`src/rtl/gcd_host_pkg.sv`:
```
// Shared types and sizing helpers for the GCD host-side initiator.
package gcd_host_pkg;

  // Transaction sequencer states: wait for a command, present operands, await the result.
  typedef enum logic [1:0] {
    IDLE  = 2'd0,
    ISSUE = 2'd1,
    WAIT  = 2'd2
  } state_t;

  // Default queue depth and the matching pointer width.
  localparam int unsigned GCD_DEPTH = 4;
  localparam int unsigned PTR_W     = $clog2(GCD_DEPTH);

  // Pointer width for an arbitrary depth, never narrower than one bit.
  function automatic int unsigned ptr_width(input int unsigned depth);
    return (depth > 1) ? $clog2(depth) : 1;
  endfunction

endpackage

```
`src/rtl/gcd_fifo.sv`:
```
// Small synchronous FIFO with a registered head and full/empty flags.
// The producer may push only while !full; the consumer may pop only while !empty.
// The head reads as zero while the FIFO is empty.
module gcd_fifo
  import gcd_host_pkg::*;
#(
  parameter int unsigned W     = 8,
  parameter int unsigned DEPTH = GCD_DEPTH
) (
  input  logic         clk,
  input  logic         rst_n,
  input  logic         push_val,
  input  logic [W-1:0] push_data,
  input  logic         pop_rdy,
  output logic [W-1:0] pop_data,
  output logic         full,
  output logic         empty
);

  localparam int unsigned AW = ptr_width(DEPTH);

  logic [W-1:0]  mem_q [DEPTH];
  logic [AW-1:0] wr_ptr_q, rd_ptr_q;
  logic [AW:0]   count_q, count_d;
  logic          push_fire, pop_fire;

  assign full      = (count_q == (AW+1)'(DEPTH));
  assign empty     = (count_q == '0);
  // A full FIFO refuses the push even when a pop happens in the same cycle.
  assign push_fire = push_val & ~full;
  assign pop_fire  = pop_rdy & ~empty;
  assign pop_data  = empty ? '0 : mem_q[rd_ptr_q];

  // Occupancy follows the push/pop combination of this cycle.
  always_comb begin
    count_d = count_q;
    unique case ({push_fire, pop_fire})
      2'b10:   count_d = count_q + (AW+1)'(1);
      2'b01:   count_d = count_q - (AW+1)'(1);
      default: count_d = count_q;
    endcase
  end

  // Storage write port; contents need no reset since the flags qualify them.
  always_ff @(posedge clk) begin
    if (push_fire) mem_q[wr_ptr_q] <= push_data;
  end

  // Pointer and occupancy registers; power-of-two depth lets pointers wrap naturally.
  always_ff @(posedge clk or negedge rst_n) begin
    if (!rst_n) begin
      wr_ptr_q <= '0;
      rd_ptr_q <= '0;
      count_q  <= '0;
    end else begin
      if (push_fire) wr_ptr_q <= wr_ptr_q + AW'(1);
      if (pop_fire)  rd_ptr_q <= rd_ptr_q + AW'(1);
      count_q <= count_d;
    end
  end

endmodule

```
`src/rtl/gcd_host_if.sv`:
```
// Host-side initiator for the GCD val/rdy operand/result protocol.
// Commands are queued, issued one at a time, and results are queued for the host.
// Only one transaction is ever outstanding, so responses keep command order.
module gcd_host_if
  import gcd_host_pkg::*;
#(
  parameter int unsigned WL    = 8,
  parameter int unsigned DEPTH = GCD_DEPTH
) (
  input  logic          clk,
  input  logic          rst_b,
  input  logic [WL-1:0] cmd_a,
  input  logic [WL-1:0] cmd_b,
  input  logic          cmd_val,
  output logic          cmd_rdy,
  output logic [WL-1:0] op_a,
  output logic [WL-1:0] op_b,
  output logic          ops_val,
  input  logic          ops_rdy,
  input  logic [WL-1:0] res,
  input  logic          res_val,
  output logic          res_rdy,
  output logic [WL-1:0] rsp_data,
  output logic          rsp_val,
  input  logic          rsp_rdy,
  output logic          busy,
  output logic [7:0]    done_count
);

  state_t          state_q, state_d;
  logic [7:0]      done_count_q, done_count_d;
  logic [2*WL-1:0] cmd_head;
  logic            cmd_full, cmd_empty;
  logic            rsp_full, rsp_empty;
  logic            ops_fire, res_fire;

  // Operand pairs waiting to be issued; {a, b} packed in one entry.
  gcd_fifo #(.W(2*WL), .DEPTH(DEPTH)) u_cmd_q (
    .clk       (clk),
    .rst_n     (rst_b),
    .push_val  (cmd_val),
    .push_data ({cmd_a, cmd_b}),
    .pop_rdy   (ops_fire),
    .pop_data  (cmd_head),
    .full      (cmd_full),
    .empty     (cmd_empty)
  );

  // Results waiting for the host.
  gcd_fifo #(.W(WL), .DEPTH(DEPTH)) u_rsp_q (
    .clk       (clk),
    .rst_n     (rst_b),
    .push_val  (res_fire),
    .push_data (res),
    .pop_rdy   (rsp_rdy),
    .pop_data  (rsp_data),
    .full      (rsp_full),
    .empty     (rsp_empty)
  );

  // The queue head is registered storage, so operands stay stable until popped.
  assign op_a       = cmd_head[2*WL-1:WL];
  assign op_b       = cmd_head[WL-1:0];
  // Gating with rst_b keeps the host from pushing while reset is held.
  assign cmd_rdy    = rst_b & ~cmd_full;
  assign ops_val    = (state_q == ISSUE);
  assign res_rdy    = (state_q == WAIT) & ~rsp_full;
  assign rsp_val    = ~rsp_empty;
  assign ops_fire   = ops_val & ops_rdy;
  assign res_fire   = res_val & res_rdy;
  assign busy       = (state_q != IDLE) | ~cmd_empty;
  assign done_count = done_count_q;

  // Next-state logic for the single-outstanding transaction sequencer.
  always_comb begin
    state_d      = state_q;
    done_count_d = done_count_q;
    unique case (state_q)
      IDLE:  if (!cmd_empty) state_d = ISSUE;
      ISSUE: if (ops_fire)   state_d = WAIT;
      WAIT: begin
        if (res_fire) begin
          state_d      = IDLE;
          done_count_d = done_count_q + 8'd1;
        end
      end
      default: state_d = IDLE;
    endcase
  end

  // Sequencer state and completed-result counter.
  always_ff @(posedge clk or negedge rst_b) begin
    if (!rst_b) begin
      state_q      <= IDLE;
      done_count_q <= '0;
    end else begin
      state_q      <= state_d;
      done_count_q <= done_count_d;
    end
  end

endmodule
```
`config.mk`:
```
export PLATFORM = ihp-sg13g2
export DESIGN_NAME = gcd_host_if
export DESIGN_NICKNAME = d
export VERILOG_FILES = /design/src/rtl/gcd_host_pkg.sv /design/src/rtl/gcd_fifo.sv /design/src/rtl/gcd_host_if.sv
export SDC_FILE = /design/constraint.sdc
export NUM_CORES = 1
export LEC_CHECK = 0
export BUFFER_PORTS_ARGS = -buffer_cell sg13g2_buf_2
export CORE_AREA = 18 18 179 182
export DETAILED_ROUTE_END_ITERATION = 8
export DIE_AREA = 0 0 197 200
export SYNTH_ARGS = -nofsm -noshare
export SYNTH_HDL_FRONTEND = slang
export SYNTH_SLANG_ARGS = --single-unit
```
`constraint.sdc`:
```
create_clock -name clk -period 3 [get_ports clk]
set_clock_uncertainty 0.15 [all_clocks]
set_input_delay 0 -clock clk [delete_from_list [all_inputs] [get_ports clk]]
set_output_delay 0 -clock clk [all_outputs]
set_load 0.05 [all_outputs]
```
### After elaboration in Yosys (flattened, before gate mapping)

Memories as Yosys holds them, arrays and structs flattened.
Cells that the tools add are included.
W data, S select, Z words.

* flip-flop bits (word level): 24
* memories: 2
* bits in writable memories: 96

* equality and inequality tests: 11
* add/subtract/negate cells: 9
* reduce and logical (&&, ||, !) cells: 8
* multiplexer cells: 12
* bitwise logic cells: 13

Memory list
* u_cmd_q.mem_q: words 4, bits a word 16, rd ports 1, clocked after memory_dff 0, wr ports 1, line gcd_fifo.sv:22 `logic [W-1:0] mem_q [DEPTH];`
* u_rsp_q.mem_q: words 4, bits a word 8, rd ports 1, clocked after memory_dff 0, wr ports 1, line gcd_fifo.sv:22

Operator list (number)
* $mux W16: 1
* $pmux W3 S2: 2
* $add A2 B1 Y2 const B: 4
* $add A8 B1 Y8 const B: 1
* $and A1 B1 Y1: 8
* $mux W8: 1
* $add A3 B1 Y3 const B: 2
* $eq A2 B1 Y1 const B: 3
* $eq A2 B2 Y1 const B: 3
* $eq A3 B3 Y1 const B: 2
* $logic_not A3 Y1: 2
* $mux W2: 3
* $pmux W2 S3: 1
* $reduce_bool A2 Y1: 3
* $sub A3 B1 Y3 const B: 2
* $mux W1: 4
* $ne A2 B1 Y1 const B: 2
* $not A1 Y1: 4
* $reduce_and A3 Y1: 1
* $logic_not A2 Y1: 1
* $ne A2 B2 Y1 const B: 1
* $reduce_and A2 Y1: 1
* $or A1 B1 Y1: 1

### Logic depth before layout (Yosys ltp)

Gate-level depths: netlist of the first run.

* depth after elaboration: 7
* mapped depth: 7

### By module

Synthesis of the first run repeated with hierarchy kept, for this count alone.

* cells, all modules: 403
* area total of the unflattened synthesis: 10322.1 um2

By module, submodules not included
* gcd_fifo (u_cmd_q): area an instance 6067.4 um2, times used 1, sequential area each 3478.2 um2, cells each 222
* gcd_fifo (u_rsp_q): area an instance 3402.0 um2, times used 1, sequential area each 1910.6 um2, cells each 136
* gcd_host_if: area an instance 852.8 um2, times used 1, sequential area each 489.9 um2, cells each 45

### Worst setup path after synthesis of the first run

No wires, ideal clock.

* path type: register -> output
* start point: register u_cmd_q.rd_ptr_q[0]
* end point: output op_a[0]
* required time: 2850 ps
* cell stages (with the launch flop): 5
* data arrival time: 1136 ps
* path slack: 1714 ps
* buffers on the path: 2
* cell sequence: dfrbpq_1 > buf_2 > buf_2 > mux4_1 > nor2b_1

* word-level cells in the longest chain between the ends: 2

Ends and longest elaborated chain
* start, declared: line gcd_fifo.sv:23 `logic [AW-1:0] wr_ptr_q, rd_ptr_q;`
* start signal, assigned: line gcd_fifo.sv:57 `if (pop_fire) rd_ptr_q <= rd_ptr_q + AW'(1);`
* $mem_v2 Z4 W16
* $mux W16: line gcd_fifo.sv:32 `assign pop_data = empty ? '0 : mem_q[rd_ptr_q];`
* end, declared: line gcd_host_if.sv:16 `output logic [WL-1:0] op_a,`

No other way between the ends.

### Final worst setup path of the first run

* start point: register u_cmd_q.count_q[1]
* end point: output op_a[6]

* word-level cells in the longest chain between the ends: 2

Ends and longest elaborated chain
* start, declared: line gcd_fifo.sv:24 `logic [AW:0] count_q, count_d;`
* start signal, assigned: line gcd_fifo.sv:58 `count_q <= count_d;`
* $logic_not A3 Y1: line gcd_fifo.sv:28 `assign empty = (count_q == '0);`
* $mux W16: line gcd_fifo.sv:32

No other way between the ends.

==> out/metrics.cfg, run 1 <==
[sta]
drv_slew=0
maxClockFrequency_ghz=0.549
final_hold_viol_count=0
min_period_ps=1820
setup_viol=0
max-slew-margin-rel=0.789
tightest_slew_ps=530
rsz0062_at_grt=no
setup_tns_ps=0
post-route-period-util=0.607
worst_slack_ps=1180
drv_fanout=1
holdWs_ps=42.4

[clocking]
clk_latency_ps=370
clockBufferDepth=3
cts_setup_buffers=0
root_buffer=buf_8
cts_buffers=49
h-tree-depth=5
clkSlewWorstSetupHoldPaths_ps=20
cts_tree=built
clock-sinks=120

[logic_synthesis]
synth_ff_type=dfrbpq_1
netlist_instances=397
yosysTopAreaCell=dfrbpq_1
ys_seq_elements=120
synth_top_area_share=0.579
synthTopCellsByArea=dfrbpq_1, mux2_1, mux4_1, nor2b_1, xnor2_1
synthTopCellsByCount=dfrbpq_1, mux2_1, nor2b_1
synth.distinct_cells=29
syn_area_mm2=0.0102
synth_seq_area_share=0.579
synth.most_common_cell=dfrbpq_1
ys.warnings.count=1
syn_avg_cell_area_um2=25.6

[cells_and_area]
diodes=0
nets=661
regArea_mm2=0.00588
nFillCells=1413
postLayoutCellArea_mm2=0.0133
drive_above_1_share=0.184
multi_input_area_mm2=0.00387
area_growth_pct=30.7

[power_and_ir_drop]
p_per_area_mw_per_mm2=607
ir_worst_vdd_uv=9730
total_power_mw=8.06
leakage_nw=904

[die]
start_util=0.390
tap_cells=0
core_mm2=0.0261
row_count=43
die_w_um=197
die_y_um=200
die-area_mm2=0.0394
pin_count=67

[setup_path]
setup.worst_path.end=op_a[6]
reg2reg_depth=6
rr_endpoint=u_cmd_q.mem_q[2][5]
cp.required_ps=2850
startpoint=u_cmd_q.count_q[1]
r2r_start=u_cmd_q.count_q[1]
critPathArrivalTime_ps=1670
crit_fanout=8
critPathKind=flip-flop to output pin
endpoint_kind=output pin
reg2reg_slack_ps=1330
start_kind=flip-flop

[drt]
wl_metal2_um=9290
wl_metal4_um=195
wirelength_um=17000
wl_metal3_um=7510
vias=3471
avgViaCountPerCell=5.45
wl_per_cell_um=26.7
dr.pass1.iters=4
ant_nets=0
first_iter_violations=88
drc=0

[grt]
grt.overflow.total=0
grt_use_total=0.0596
grt_first_pass_wirelength_um=26600
grt_use_metal2=0.149
grt_max_degree=17
grt_pass1_vias=3969
metal4_usage=0.000460
grt_use_metal3=0.0958
busiest_layer=Metal2
grt_antenna_before_repair=0

[placed_design]
post-place-ws_ps=1340
portBuffers=66
dpl-instance-area_mm2=0.0113
dp_hpwl_um=12300
routabilityCongestion=0.493

[outcome]
violations=fanout limit
outcome=finished, violations left

[worst_hold_path]
min_path_type=input port to asynchronous set/reset pin

[run]
drv_cap=0

[worst min-delay path by stage]
stage / slack [ps] / endpoint / cells past startpoint / startpoint
global route: 30 / state_q[0] / 2 / rst_b
CTS: 30 / state_q[0] / 2 / rst_b
finish: 40 / state_q[0] / 2 / rst_b
global placement: 50 / state_q[0] / 1 / rst_b
floorplan: -50 / done_count[0] / 0 / rst_b
detailed placement: 50 / state_q[0] / 1 / rst_b
[layer usage]
layer,part of all wire,vias to the layer above
Metal2,0.55,1531
Metal1,-,1907
Metal5,0,-
Metal4,0.011,0
Metal3,0.44,33
[layout make-up]
type	count	area share
Clock buffer	49	0.113
Sequential cell	120	0.443
Multi-Input combinational cell	239	0.292
Clock inverter	8	0.00328
Timing Repair Buffer	119	0.0939
Inverter	6	0.00246
Tie cell	96	0.0525
[state kept, by name, indices dropped and copies added, names as in the netlist, 3 cells and up]
| register | flops |
|---|---|
| u_rsp_q.mem_q | 32 |
| u_rsp_q.count_q | 3 |
| done_count | 8 |
| u_cmd_q.count_q | 3 |
| u_cmd_q.mem_q | 64 |
[cell families (layout without fill, tap and decap cells)]
group,after synthesis,after routing,share of synthesized area
DFF,120,120,0.579
muxes,121,121,0.263
AOI/OAI and AO/OA,16,16,0.0155
and+or+nand+nor,85,85,0.0781
buffers and inverters,37,182,0.0390
other,1,96,0.000715
xor gates and xnor gates,17,17,0.0243
[metrics by stage]
stage,std cells,utilization
after floorplan,492,-
after global placement,551,0.432
after detailed placement,551,0.432
after CTS,637,0.509
after global routing,637,0.509
final,637,0.509
[worst max-delay path: stages, from the launching register on]
cell and delay, ps:
dfrbpq_1 240, nor3_1 350, buf_1 260, buf_1 230, nor2b_1 80, buf_2 150
[power by group]
part | internal (mW) | switching [mW]
registers | 3.19 | 0.329
logic | 1.20 | 1.12
clock network | 1.58 | 0.623
[what timing repair did]
| item | in CTS | in global routing |
|---|---|---|
| hold buffers | 29 | 0 |
| resized for setup | 0 | 0 |
| hold endpoints to repair | 136 | 0 |
[cell usage in the layout (no fill, tap or decap), types with 2 or more instances in the layout]
cell,n
mux2_1,97
dlygate4sd3_1,29
buf_1,24
buf_2,66
nand3_1,6
tiehi,96
o21ai_1,6
buf_16,16
xnor2_1,13
xor2_1,4
and4_1,2
a21oi_1,7
nand2b_1,5
nand2_1,10
buf_8,33
or3_1,2
nand3b_1,4
mux4_1,24
and3_1,3
inv_1,14
nor2b_1,29
dfrbpq_1,120
nor3_1,5
and2_1,6
nor2_1,9
nand4_1,3
(Power assumes the default switching activity.)
==> run 2: changes to the inputs <==
clock period = 1.5 ns   (was 3 ns; I/O delays follow)
==> run 2 against run 1 <==
  * The flow still finishes with violations (fanout limit)
  * Sequential power rose by 100%
  * Critical endpoint is now op_b[4]
  * Sequential share of layout area fell by 0.72 points
  * Largest cell class unchanged
  * Design area rose by 1.7%
  * Die area did not move
  * Global-route usage rose by 0.24 points
  * First-iteration DRC count rose by 26%
==> out/metrics.cfg, run 2 (synthesis results as in run 1) <==
[placed_design]
post-place-ws_ps=135  ; -1210 ps
dp_hpwl_um=12500  ; +0.93%
dpl-instance-area_mm2=0.0114  ; +1.5%
portBuffers=66  ; unchanged
routabilityCongestion=0.496  ; +0.51%
dp.cells=566  ; +2.7%

[drt]
dr.pass1.iters=4  ; unchanged
vias=3577  ; +3.1%
wirelength_um=17500  ; +2.9%
avgViaCountPerCell=5.46  ; +0.22%
ant_nets=0  ; unchanged
drc=0  ; unchanged
first_iter_violations=111  ; +26%
wl_per_cell_um=26.7  ; about the same

[sta]
worst_slack_ps=100  ; -1080 ps
setup_tns_ps=0  ; unchanged
max-slew-margin-rel=0.888  ; +0.0997
drv_fanout=1  ; unchanged
maxClockFrequency_ghz=0.715
holdWs_ps=52.8  ; +10.4 ps
drv_slew=0  ; unchanged
rsz0062_at_grt=no
final_hold_viol_count=0  ; unchanged
tightest_slew_ps=280  ; -250 ps
post-route-period-util=0.933
min_period_ps=1400
setup_viol=0  ; unchanged

[die]
row_count=43  ; unchanged
tap_cells=0  ; unchanged
core_mm2=0.0261  ; unchanged
die_y_um=200  ; unchanged
die-area_mm2=0.0394  ; unchanged
die_w_um=197  ; unchanged
pin_count=67  ; unchanged
start_util=0.390  ; unchanged

[setup_path]
reg2reg_depth=5  ; -1
crit_fanout=8  ; unchanged
cp.required_ps=1350  ; -1500 ps
cp_common_cell=buf_1
start_kind=flip-flop
cp_top_family=buffers and inverters
reg2reg_slack_ps=150  ; -1180 ps
rr_endpoint=u_cmd_q.mem_q[1][14]
r2r_start=u_cmd_q.count_q[1]
critPathKind=flip-flop to output pin
critical-path-max-stage-delay_ps=250  ; -100 ps
cp_cell_sequence=buf_1 > buf_1 > mux4_1 > nor2b_1 > buf_2
endpoint_kind=output pin
slowest_stage=dfrbpq_2
critPathArrivalTime_ps=1250  ; -420 ps
path_buf_inv=3  ; unchanged

[cells_and_area]
layout.cells.non_filler=655  ; +2.8%
nFillCells=1397  ; -1.1%
postLayoutCellArea_mm2=0.0135  ; +1.7%
diodes=0  ; unchanged
nets=679  ; +2.7%
top_register=u_cmd_q.mem_q
multi_input_area_mm2=0.00388  ; +0.19%
mostFrequentLayoutCell=dfrbpq_1
largest_reg_flops=64  ; unchanged
fin_util=0.518  ; +0.00891
regArea_mm2=0.00588  ; about the same
area_growth_pct=33.0
final_cell_mix=dfrbpq_1, mux2_1, tiehi
drive_above_1_share=0.209  ; +0.0255

[grt]
grt_use_total=0.0620  ; +0.00244
grt_pass1_vias=4067  ; +2.5%
grt_antenna_before_repair=0  ; unchanged
grt_max_degree=17  ; unchanged
grt_first_pass_wirelength_um=27600  ; +3.8%
grt.overflow.total=0  ; unchanged

[clocking]
cts_tree=built
clockBufferDepth=3  ; unchanged
clkSlewWorstSetupHoldPaths_ps=20  ; about the same
cts_buffers=49  ; unchanged
h-tree-depth=5  ; unchanged
clk_latency_ps=360  ; about the same
clock-sinks=120  ; unchanged
root_buffer=buf_8

[run]
drv_cap=0  ; unchanged

[worst_hold_path]
min_path_type=input port to asynchronous set/reset pin

[power_and_ir_drop]
leakage_nw=895  ; -0.97%
p_per_area_mw_per_mm2=1210  ; +99%
total_power_mw=16.3  ; +100%
ir_worst_vdd_uv=32200  ; +230%

[outcome]
violations=fanout limit
outcome=finished, violations left

==> run 2: cell count changes in the layout (fill, tap and decap cells not counted), sizes merged <==
cell	change
buf	+18
==> run 2: cell type report <==
class / instances / share of cell area
clock buffers: 49 / 0.111
clock inverters: 8 / 0.00322
inverters: 6 / 0.00242
multi-input cells: 239 / 0.287
flip-flops and latches: 120 / 0.436
tie cells: 96 / 0.0516
repair buffers: 137 / 0.109
==> run 2: timing repair <==
item,in CTS,in global routing
setup buffers,0,3
endpoints found under the hold margin,138,0
setup endpoints to repair,16,19
hold buffers,29,0
resized for setup,4,9
==> run 2: layer usage <==
layer   track usage  vias to the layer above  routed length (µm)
Metal1            -                     1953                   -
Metal2        0.158                     1593                9930
Metal3       0.0972                       29                7460
Metal4            0                        2                  94
Metal5            0                        -                   5
==> run 2: worst max-delay path by stage <==
stage / cells after the start / to / slack (ps) / start
after global routing: 5 / op_a[1] / 10 / u_cmd_q.count_q[1]
final: 5 / op_b[4] / 100 / u_cmd_q.rd_ptr_q[0]
after global placement: 5 / u_cmd_q.mem_q[1][0] / 190 / u_cmd_q.count_q[1]
after floorplan: 4 / op_a[0] / 210 / u_cmd_q.rd_ptr_q[0]
after CTS: 4 / op_b[7] / 6 / u_cmd_q.rd_ptr_q[0]
after detailed placement: 5 / u_cmd_q.mem_q[1][1] / 140 / u_cmd_q.count_q[1]
==> run 2: report_power, final <==
group | switching [mW] | total, mW | internal [mW]
Combinational | 2.32 | 4.86 | 2.54
Clock | 1.23 | 4.40 | 3.17
Sequential | 0.653 | 7.05 | 6.39
Total | 4.20 | 16.3 | 12.1
==> run 3: changes to the inputs <==
CORE_AREA = 18 18 170 173   (was 18 18 179 182)
DIE_AREA = 0 0 188 191   (was 0 0 197 200)
clock period = 1.8 ns   (was 1.5 ns; I/O delays follow)
==> run 3 against run 2 <==
  * The flow still finishes with violations (fanout limit)
  * Via count down 3.9%
  * Power down 18%
  * Design area decreased by 1.2%
  * Critical path depth shrank 1
  * Utilization grew 6.4 points
  * Worst hold slack gained 13 ps
  * Clock-buffer cell count is the same
  * Die area decreased by 8.9%
  * Sequential share of layout area rose by 0.47 points
  * Critical endpoint is now op_b[7]
==> out/metrics.cfg, run 3 (synthesis results as in run 1) <==
[setup_path]
start_kind=flip-flop
slowest_stage=dfrbpq_1
cp.required_ps=1650  ; +300 ps
endpoint_kind=output pin
r2r_start=state_q[1]
cp_top_family=flip-flops
cp_cell_sequence=buf_4 > mux4_1 > nor2b_1 > buf_2
critical-path-max-stage-delay_ps=390  ; +140 ps
crit_fanout=7  ; -1
critPathKind=flip-flop to output pin
critPathArrivalTime_ps=1480  ; +230 ps
path_buf_inv=2  ; -1
startpoint=u_cmd_q.rd_ptr_q[0]

[sta]
worst_slack_ps=167  ; +66.7 ps
setup_viol=0  ; unchanged
tightest_slew_ps=345  ; +65.1 ps
max-slew-margin-rel=0.862  ; -0.0260
drv_slew=0  ; unchanged
drv_fanout=1  ; unchanged
maxClockFrequency_ghz=0.612
setup_tns_ps=0  ; unchanged
min_period_ps=1630
post-route-period-util=0.907
final_hold_viol_count=0  ; unchanged
rsz0062_at_grt=no

[clocking]
clk_latency_ps=360  ; about the same
cts_resized=0  ; -4
h-tree-depth=5  ; unchanged
root_buffer=buf_8
cts_tree=built
clkSlewWorstSetupHoldPaths_ps=20  ; about the same
clockBufferDepth=3  ; unchanged
clock-sinks=120  ; unchanged
cts_buffers=49  ; unchanged

[drt]
wl_metal3_um=7610  ; +2.1%
wl_per_cell_um=25.9  ; -2.8%
dr.pass1.iters=4  ; unchanged
ant_nets=0  ; unchanged
avgViaCountPerCell=5.34  ; -2.1%
wl_metal4_um=87  ; -7.4%
wirelength_um=16700  ; -4.6%
first_iter_violations=116  ; +4.5%
wl_metal2_um=8980  ; -9.5%
vias=3436  ; -3.9%
drc=0  ; unchanged

[grt]
grt_max_degree=17  ; unchanged
grt.overflow.total=0  ; unchanged
grt_use_total=0.0644  ; +0.00237
grt_pass1_vias=3984  ; -2.0%
grt_antenna_before_repair=0  ; unchanged
grt_first_pass_wirelength_um=26300  ; -4.7%

[cells_and_area]
nFillCells=1126  ; -19%
top_register=u_cmd_q.mem_q
regArea_mm2=0.00588  ; about the same
nets=667  ; -1.8%
largest_reg_flops=64  ; unchanged
mostFrequentLayoutCell=dfrbpq_1
area_growth_pct=31.5
diodes=0  ; unchanged
layout.cells.non_filler=643  ; -1.8%
final_cell_mix=dfrbpq_1, mux2_1, tiehi
multi_input_area_mm2=0.00387  ; -0.19%
drive_above_1_share=0.193  ; -0.0163

[outcome]
violations=fanout limit
outcome=finished, violations left

[power_and_ir_drop]
p_per_area_mw_per_mm2=1010  ; -17%
ir_worst_vdd_uv=9960  ; -69%
leakage_nw=714  ; -20%

[worst_hold_path]
min_path_type=input port to flip-flop
holdCritStartpoint=cmd_a[4]

[placed_design]
routabilityCongestion=0.490  ; -1.2%
dp_hpwl_um=12100  ; -3.0%
dp.cells=557  ; -1.6%
portBuffers=66  ; unchanged
post-place-ws_ps=339  ; +204 ps

[die]
pin_count=67  ; unchanged
core_mm2=0.0229  ; -12%
die_y_um=191  ; -4.5%
die_w_um=188  ; -4.6%
die-area_mm2=0.0359  ; -8.9%
start_util=0.443  ; +0.0531
row_count=40  ; -7.0%
tap_cells=0  ; unchanged

[run]
drv_cap=0  ; unchanged

## run 3: changes by cell type in the layout (fill, tap and decap cells not counted), sizes merged
cell / delta
buf: -12
## run 3: final cells by class
type / instances / area share
multi-input cells: 239 / 0.290
repair buffers: 125 / 0.0991
clock inverters: 8 / 0.00326
inverters: 6 / 0.00245
flip-flops and latches: 120 / 0.440
tie cells: 96 / 0.0522
clock buffers: 49 / 0.113
## run 3: stage by stage
stage | utilization | power, mW | hold WS [ps] | cell area, µm²
global route | 0.582 | 14.0 | 43.2 | 13400
floorplan | - | 8.87 | -53.0 | 10800
CTS | 0.582 | 13.6 | 38.8 | 13400
global placement | 0.494 | 9.75 | 52.6 | 11300
detailed placement | 0.494 | 9.83 | 64.7 | 11300
finish | 0.582 | 13.5 | 65.9 | 13400
## run 3: timing repair
item,CTS,global route
endpoints found under the hold margin,134,0
hold buffers,29,0
setup buffers,0,0
## run 3: path summary, 6_finish.rpt
check	endpoint	cells after the start	slack [ps]
worst min-delay path	u_cmd_q.mem_q[1][12]	3	70
max in group asynchronous	u_cmd_q.rd_ptr_q[0]	4	1020
worst max register to register	u_rsp_q.mem_q[1][5]	6	320
min in group asynchronous	done_count[7]	2	100
worst min register to register	done_count[7]	1	130
worst max-delay path	op_b[7]	4	170
## run 3: power breakdown
part / switching, mW / total [mW] / internal [mW]
combinational: 1.87 / 3.91 / 2.04
sequential: 0.556 / 5.88 / 5.32
clock: 1.02 / 3.66 / 2.64
## run 3: tightest hold or removal path: cells and delay by family
family                 cells  cell delay, ps
buffers and inverters      2             430
multiplexers               1              90
## run 3: metal layers
layer / up-vias / share of wire / GRT usage
Metal5: - / 0 / 0
Metal4: 0 / 0.0052 / 0
Metal3: 21 / 0.46 / 0.106
Metal2: 1494 / 0.54 / 0.158
Metal1: 1921 / - / -
